### src/rtl/mips_hazard_unit.sv
// mips_hazard_unit
//   Hazard detection and operand forwarding for the five-stage MIPS pipeline
//   (IF/ID/EX/MEM/WB). The unit keeps its own copy of the destination and
//   control bits for the EX, MEM and WB stages. From that registered state
//   and the current ID/branch inputs it drives the PC and IF/ID enables, the
//   flushes and the forwarding selects, all combinationally.
//
//   Optional feature macro: MIPS_HAZARD_PERF_EN
//     defined   -> stall_count / flush_count are saturating counters
//     undefined -> no counter flops; both counters are tied to 0
//
// Ports
//   clk, reset          clock; synchronous active-high reset
//   id_*                ID-stage instruction fields and control bits
//   ex_branch_taken     branch/jump resolved taken in EX
//   pc_write_en         PC may update
//   ifid_write_en       IF/ID may load
//   ifid_flush          IF/ID loads a bubble
//   idex_flush          ID/EX loads a bubble
//   fwd_a, fwd_b        EX operand select: 00 regfile, 10 EX/MEM, 01 MEM/WB
//   id_fwd_a, id_fwd_b  ID read takes WB write data (same-cycle write/read)
//   stall_count         stall cycles seen (saturating)
//   flush_count         flush cycles seen (saturating)
module mips_hazard_unit #(
  parameter int REG_ADDR_W = 5,
  parameter int CNT_WIDTH  = 16
) (
  input  logic                  clk,
  input  logic                  reset,
  input  logic                  id_valid,
  input  logic [REG_ADDR_W-1:0] id_rs,
  input  logic [REG_ADDR_W-1:0] id_rt,
  input  logic                  id_uses_rs,
  input  logic                  id_uses_rt,
  input  logic [REG_ADDR_W-1:0] id_dest,
  input  logic                  id_regwrite,
  input  logic                  id_memread,
  input  logic                  ex_branch_taken,
  output logic                  pc_write_en,
  output logic                  ifid_write_en,
  output logic                  ifid_flush,
  output logic                  idex_flush,
  output logic [1:0]            fwd_a,
  output logic [1:0]            fwd_b,
  output logic                  id_fwd_a,
  output logic                  id_fwd_b,
  output logic [CNT_WIDTH-1:0]  stall_count,
  output logic [CNT_WIDTH-1:0]  flush_count
);

  typedef struct packed {
    logic                  valid;
    logic [REG_ADDR_W-1:0] dest;
    logic                  regwrite;
    logic                  memread;
  } stageRec_t;

  // EX also carries its source operands so forwarding can be resolved there.
  typedef struct packed {
    stageRec_t             base;
    logic [REG_ADDR_W-1:0] rs;
    logic [REG_ADDR_W-1:0] rt;
    logic                  usesRs;
    logic                  usesRt;
  } exRec_t;

  exRec_t    exQ;
  stageRec_t memQ, wbQ;

  // Register 0 is hardwired to zero, so a write to it never counts as a
  // hazard or forward source.
  function automatic logic effWrite(input stageRec_t s);
    return s.valid & s.regwrite & (s.dest != '0);
  endfunction

  logic loadUse, brFlush;
  logic memWr, wbWr;

  assign memWr = effWrite(memQ);
  assign wbWr  = effWrite(wbQ);

  assign loadUse = exQ.base.valid & exQ.base.memread & (exQ.base.dest != '0) & id_valid &
                   ((id_uses_rs & (id_rs == exQ.base.dest)) |
                    (id_uses_rt & (id_rt == exQ.base.dest)));
  assign brFlush = ex_branch_taken & exQ.base.valid;

  // A flush wins over a stall. The wrong-path instruction in ID is
  // discarded, so holding it back would serve no purpose.
  always_comb begin
    pc_write_en   = 1'b1;
    ifid_write_en = 1'b1;
    ifid_flush    = 1'b0;
    idex_flush    = 1'b0;
    if (brFlush) begin
      ifid_flush = 1'b1;
      idex_flush = 1'b1;
    end else if (loadUse) begin
      pc_write_en   = 1'b0;
      ifid_write_en = 1'b0;
      idex_flush    = 1'b1;
    end
  end

  // The MEM stage holds the newer value, so it takes priority over WB.
  // A load in MEM has no data yet; that case was already covered by the
  // load-use stall one cycle earlier.
  function automatic logic [1:0] fwdSel(input logic [REG_ADDR_W-1:0] src, input logic uses);
    logic [1:0] sel;
    sel = 2'b00;
    if (exQ.base.valid & uses) begin
      if (memWr & ~memQ.memread & (memQ.dest == src))
        sel = 2'b10;
      else if (wbWr & (wbQ.dest == src))
        sel = 2'b01;
    end
    return sel;
  endfunction

  assign fwd_a = fwdSel(exQ.rs, exQ.usesRs);
  assign fwd_b = fwdSel(exQ.rt, exQ.usesRt);

  // The regfile writes and reads in the same cycle, so ID bypasses WB data.
  assign id_fwd_a = wbWr & id_valid & id_uses_rs & (wbQ.dest == id_rs);
  assign id_fwd_b = wbWr & id_valid & id_uses_rt & (wbQ.dest == id_rt);

  always_ff @(posedge clk) begin
    if (reset) begin
      exQ  <= '0;
      memQ <= '0;
      wbQ  <= '0;
    end else begin
      wbQ               <= memQ;
      memQ              <= exQ.base;
      exQ.base.valid    <= id_valid & ~idex_flush;
      exQ.base.dest     <= id_dest;
      exQ.base.regwrite <= id_regwrite;
      exQ.base.memread  <= id_memread;
      exQ.rs            <= id_rs;
      exQ.rt            <= id_rt;
      exQ.usesRs        <= id_uses_rs;
      exQ.usesRt        <= id_uses_rt;
    end
  end

`ifdef MIPS_HAZARD_PERF_EN
  logic [CNT_WIDTH-1:0] stallCnt, flushCnt;
  // A stall hidden by a simultaneous flush never takes effect, so it is not
  // counted.
  logic stallEvt;
  assign stallEvt = loadUse & ~brFlush;

  always_ff @(posedge clk) begin
    if (reset) begin
      stallCnt <= '0;
      flushCnt <= '0;
    end else begin
      if (stallEvt && stallCnt != '1) stallCnt <= stallCnt + 1'b1;
      if (brFlush  && flushCnt != '1) flushCnt <= flushCnt + 1'b1;
    end
  end

  assign stall_count = stallCnt;
  assign flush_count = flushCnt;
`else
  assign stall_count = '0;
  assign flush_count = '0;
`endif

endmodule

### config.mk
export PLATFORM = asap7
export DESIGN_NAME = mips_hazard_unit
export DESIGN_NICKNAME = d
export VERILOG_FILES = /design/src/rtl/mips_hazard_unit.sv
export SDC_FILE = /design/constraint.sdc
export NUM_CORES = 1
export LEC_CHECK = 0
export BUFFER_PORTS_ARGS = -buffer_cell BUFx2_ASAP7_75t_R
export CORE_UTILIZATION = 56
export CORNER = BC
export CTS_CLUSTER_SIZE = 28
export DETAILED_ROUTE_END_ITERATION = 8
export PLACE_DENSITY = 0.95
export REMOVE_ABC_BUFFERS = 1
export SLEW_MARGIN = 25
export SYNTH_ARGS = -nofsm -noshare
export SYNTH_HDL_FRONTEND = slang
export SYNTH_SLANG_ARGS = --single-unit
### constraint.sdc
# times in ps, capacitances in fF
create_clock -name clk -period 260 [get_ports clk]
set_clock_uncertainty 20 [all_clocks]
set_input_delay 39 -clock clk [delete_from_list [all_inputs] [get_ports clk]]
set_output_delay 39 -clock clk [all_outputs]
set_load 2 [all_outputs]
==> metrics.csv, run 1 <==
stage;metric;value;unit
status;status;complete, no violations;
sta;fin_ws;0.233;ps
synth;synth_cell_types;18;
die;dieArea;77.9;um^2
clock_network;cts_root_buf;BUFx2;
power_and_ir_drop;finalPower;0.484;mW
layout;final-instance-count-excl-fill;298;
place;dp.cells;259;
drt;vias_per_cell;5.59;
die;die_h;8.83;um
clock_network;cts.sinks;35;
clock_network;cts_tree;done;
grt;grt_first_pass_wirelength;803;um
synth;syn_inst;185;
synth;syn_avg_cell_area;0.141;um^2
power_and_ir_drop;pwr-share-clk;37.0;%
synth;synth.yosys.warnings;1;
layout;drive_gt1_share;57.2;%
sta;finalHoldViolations;0;
place;io_buffers;32;
sta;finalSetupViolations;0;
sta;setup_tns;0;ps
clock_network;h-tree-depth;2;
die;initial_core_util;59.7;%
drt;drc_errors;0;
synth;ys_seq_area_share;39.1;%
drt;dr.pass1.iters;2;
layout;fin_nets;272;
layout;final_common_cell;BUFx2;
synth;syn_area;26.1;um^2
power_and_ir_drop;netSwitchingPower;0.116;mW
die;pin_count;65;
power_and_ir_drop;p_leak;21.5;nW
drt;wl_m3;260;um
synth;ys_ff_latch;35;
drt;wl_m2;159;um
clock_network;clk_pin_slew_worst_paths;25;ps
hold_path;hp-class;in2reg;
die;rows;24;
drt;avgRoutedWirePerCell;1.72;um
grt;grt_pass1_vias;1736;
place;placed_cell_area;28.5;um^2
setup_path;worst_ep_required_time;201;ps
sta;timing.final.crit_share;99.9;%
setup_path;cp_max_fo;4;
drt;wirelength;513;um
power_and_ir_drop;power_density;15000;nW/um^2
power_and_ir_drop;pwr-share-comb;17.8;%
clock_network;numCtsBuffers;5;
synth;synth_area_leaders;DFFHQNx1 (39%), XOR2x2 (18%), BUFx2 (11%);
layout;antenna_cells;0;
place;gp_congestion;0.496;
grt;gr-total-overflow;0;
sta;finalMaxSlewViolations;0;
grt;grt_max_degree;18;
sta;fmax;3850;MHz
layout;design_area;32.3;um^2
setup_path;cp-start-kind;flop;
sta;period_needed;260;ps
setup_path;critPathKind;reg2out;
layout;fillerInstances;177;
die;die_width;8.83;um
sta;whs;1.44;ps
sta;rsz0062_at_grt;true;
drt;dr_wl_m4;55;um
power_and_ir_drop;p_seq_share;45.2;%
synth;synth_top_area_share;39.1;%
sta;tightest_slew;73.0;ps
power_and_ir_drop;switching_share;23.8;%
power_and_ir_drop;internal_power;0.369;mW
drt;ant_nets;0;
layout;syn_to_final_growth;23.7;%
power_and_ir_drop;ir_drop;4010;uV
setup_path;end_kind;primary output;
die;core_area;43.7;um^2
place;dp_hpwl;375;um
setup_path;critPathArrivalTime;201;ps
place;pre_cts_ws;35.4;ps
layout;final_util;73.8;%
job;max-cap-violations;0;
grt;grt_usage;8.54;%
drt;via_count;1665;
synth;synthDominantAreaCellType;DFFHQNx1;
clock_network;clock_path_buffers;2;
drt;drtIter0Drc;35;
layout;final_cell_mix;BUFx2 (51), TIELOx1 (32), XOR2x2 (30);
sta;max_slew_margin;77.2;%
clock_network;clk_latency;38;ps
logic make-up (layout without fill, tap and decap cells):
kind of cell    Yosys count  count (layout)  share of synthesized area [%]
xor+xnor                 40              40                           24.6
flops                    35              35                           39.1
compound gates            5               5                           2.63
simple gates             59              59                           21.7
buf+inv                  45              79                           11.8
other cells               1              32                          0.168
Yosys cell counts:
library cell,n
OR4x1,4
OA21x2,1
XOR2x2,30
AND5x1,8
AOI211x1,1
OAI22x1,1
BUFx2,38
NOR3x1,2
TIELOx1,1
NOR2x1,15
XNOR2x2,10
AND4x1,5
DFFHQNx1,35
AOI22x1,1
AND2x2,22
OR3x1,3
OA211x2,1
INVx1,7
power groups by stage:
stage	sequential [mW]	clock (mW)	combinational, mW
global route	0.220	0.184	0.0893
global placement	0.227	0	0.0726
floorplan	0.225	0	0.0567
detailed placement	0.227	0	0.0733
CTS	0.219	0.179	0.0843
finish	0.219	0.179	0.0864
worst max-delay path, cell delays in order, from the launching register on:
cell	delay (ps)
DFFHQNx2	52
AND5x1	23
OR4x1	25
OR4x1	29
AND5x1	18
BUFx3	14
flip-flops by register name, summed over array words and instances, names as in the netlist:
name  flops
exQ      20
wbQ       7
memQ      8
layer usage:
| layer | up-vias | GRT usage (%) | share of wire [%] |
|---|---|---|---|
| M1 | 660 | - | - |
| M2 | 830 | 15.4 | 31 |
| M3 | 133 | 18.1 | 51 |
| M4 | 42 | 4.15 | 11 |
| M5 | 0 | 3.90 | 7.2 |
| M6 | 0 | 0 | 0 |
| M7 | - | 0 | 0 |
final timing paths:
path	startpoint	endpoint	slack, ps	depth (start not counted)
max	memQ[3]$_SDFF_PP0_	fwd_a[0]	0.2	5
min	id_memread	exQ[12]$_SDFF_PP0_	1	3
max reg2reg	exQ[18]$_SDFF_PP0_	exQ[19]$_SDFF_PP0_	101	4
min reg2reg	exQ[13]$_SDFF_PP0_	memQ[1]$_SDFF_PP0_	14	1
layout make-up:
type | instances | area (um^2) | area share (%)
Timing Repair Buffer | 64 | 5.00 | 15.5
Inverter | 7 | 0.306 | 0.948
Clock buffer | 8 | 1.11 | 3.43
Sequential cell | 35 | 10.3 | 31.9
Tap cell | 48 | 1.40 | 4.33
Multi-Input combinational cell | 104 | 12.8 | 39.5
Tie cell | 32 | 1.40 | 4.33
what timing repair did:
item	CTS	global route
setup endpoints to repair	3	7
hold endpoints to repair	19	1
hold buffers	19	1
setup buffers	10	1
pin swaps	6	6
resized for setup	6	8
(Power assumes the default switching activity.)
==> inputs of run 2 (changes only) <==
- PLACE_DENSITY: 0.95 -> default
- PLACE_DENSITY_LB_ADDON: default -> 0.08
==> metrics.csv, run 2 (synthesis results as in run 1) <==
stage;metric;value;unit;change
grt;grt_usage;8.64;%;was 8.54%
drt;vias_per_cell;5.43;;was 5.59
sta;tightest_slew;57.5;ps;was 73.0 ps
drt;ant_nets;0;;unchanged
clock_network;clk_pin_slew_worst_paths;24;ps;was 25 ps
layout;top_register;exQ;;unchanged
grt;gr-total-overflow;0;;unchanged
layout;syn_to_final_growth;25.3;%;was 23.7%
layout;design_area;32.7;um^2;was 32.3 um^2
sta;whs;1.51;ps;was 1.44 ps
power_and_ir_drop;finalPower;0.439;mW;was 0.484 mW
clock_network;cts_root_buf;BUFx2;;unchanged
layout;largest_reg_flops;20;;unchanged
clock_network;cts_tree;done;;unchanged
layout;final_cell_mix;BUFx2 (51), TIELOx1 (32), XOR2x2 (30);;unchanged
sta;finalHoldViolations;0;;unchanged
clock_network;h-tree-depth;2;;unchanged
layout;drive_gt1_share;58.1;%;was 57.2%
drt;drc_errors;0;;unchanged
die;rows;24;;unchanged
clock_network;cts.sinks;35;;unchanged
clock_network;clk_latency;38;ps;about the same
job;max-cap-violations;0;;unchanged
grt;grt_max_degree;16;;was 18
power_and_ir_drop;power_density;13400;nW/um^2;was 15000 nW/um^2
die;die_width;8.83;um;unchanged
sta;finalMaxSlewViolations;0;;unchanged
place;pre_cts_ws;33.4;ps;was 35.4 ps
sta;fin_ws;-0.286;ps;was 0.233 ps
place;dp_hpwl;397;um;was 375 um
sta;fmax;3840;MHz;was 3850 MHz
layout;top_regs;exQ x20, memQ x8, wbQ x7;;unchanged
clock_network;numCtsBuffers;5;;unchanged
drt;dr.pass1.iters;2;;unchanged
place;placed_cell_area;28.6;um^2;was 28.5 um^2
sta;timing.final.crit_share;100;%;was 99.9%
grt;grt_first_pass_wirelength;815;um;was 803 um
layout;antenna_cells;0;;unchanged
setup_path;end_kind;primary output;;unchanged
place;io_buffers;32;;unchanged
die;core_area;43.7;um^2;unchanged
status;status;complete, but fails checks;;was complete, no violations
layout;fin_nets;280;;was 272
die;initial_core_util;59.7;%;unchanged
clock_network;clock_path_buffers;2;;unchanged
power_and_ir_drop;ir_drop;2440;uV;was 4010 uV
drt;wirelength;520;um;was 513 um
setup_path;cp_max_fo;3;;was 4
layout;final_common_cell;BUFx2;;unchanged
grt;grt_pass1_vias;1743;;was 1736
drt;avgRoutedWirePerCell;1.70;um;was 1.72 um
power_and_ir_drop;p_leak;22.0;nW;was 21.5 nW
die;pin_count;65;;unchanged
hold_path;hp-class;in2reg;;unchanged
sta;max_slew_margin;82.0;%;was 77.2%
setup_path;worst_ep_required_time;201;ps;about the same
sta;period_needed;260;ps;about the same
setup_path;cp-start-kind;flop;;unchanged
setup_path;critPathKind;reg2out;;unchanged
sta;finalSetupViolations;1;;was 0
place;gp_congestion;0.537;;was 0.496
die;dieArea;77.9;um^2;unchanged
status;violations;setup timing;;
drt;drtIter0Drc;33;;was 35
drt;via_count;1661;;was 1665
sta;rsz0062_at_grt;true;;unchanged
drt;dr_wl_m4;58;um;was 55 um
setup_path;critPathArrivalTime;201;ps;about the same
die;die_h;8.83;um;unchanged
drt;wl_m3;253;um;was 260 um
layout;fillerInstances;192;;was 177
drt;wl_m2;185;um;was 159 um
## run 2: cell types whose count changed in the layout (fill, tap and decap cells not counted), sizes merged
| cell | delta |
|---|---|
| BUF | +8 |
## run 2: worst paths after layout
kind / startpoint / endpoint / slack [ps] / depth (start not counted)
worst min-delay path: id_dest[4] / exQ[18]$_SDFF_PP0_ / 2 / 3
worst max-delay path: wbQ[3]$_SDFF_PP0_ / fwd_b[0] / -0.3 / 5
worst max register to register: exQ[16]$_SDFF_PP0_ / exQ[19]$_SDFF_PP0_ / 98 / 5
worst min register to register: exQ[13]$_SDFF_PP0_ / memQ[1]$_SDFF_PP0_ / 14 / 1
## run 2: what timing repair did
item / CTS / global route
gates cloned: 0 / 0
pin swaps: 8 / 11
hold buffers: 19 / 1
setup endpoints to repair: 4 / 8
endpoints found under the hold margin: 19 / 1
gates resized for setup: 6 / 9
setup buffers: 13 / 5
## run 2: through the flow
step / TNS [ps] / util, % / instances
3_3_place_gp: 0 / 65.4 / 260
5_1_grt: -21.6 / 74.7 / 306
2_1_floorplan: 0 / - / 178
6_report: -0.286 / 74.7 / 306
4_1_cts: 0 / 73.2 / 300
3_5_place_dp: 0 / 65.4 / 260
## run 2: final cells by class
class	count	area, um^2	area share (%)
inverters	7	0.306	0.937
tie cells	32	1.40	4.28
repair buffers	72	5.77	17.7
well taps	48	1.40	4.28
clock buffers	8	0.744	2.27
flip-flops and latches	35	10.3	31.5
multi-input cells	104	12.8	39.1
## run 2: worst max-delay path: stages (launching register included)
cell and delay [ps]:
DFFHQNx2 50, BUFx6f 17, XNOR2x2 20, AND5x1 30
AND5x1 31, BUFx3 15
## run 2: power breakdown
group	switching (mW)	internal [mW]
clock	0.0696	0.0615
combinational	0.0345	0.0548
sequential	0.00988	0.209
## run 2: metal layers
metal / share of wire, % / GRT usage, % / vias up
M1: - / - / 676
M2: 36 / 16.4 / 854
M3: 49 / 17.7 / 102
M4: 11 / 4.47 / 29
M5: 4.2 / 3.51 / 0
M6: 0 / 0 / 0
M7: 0 / 0 / -
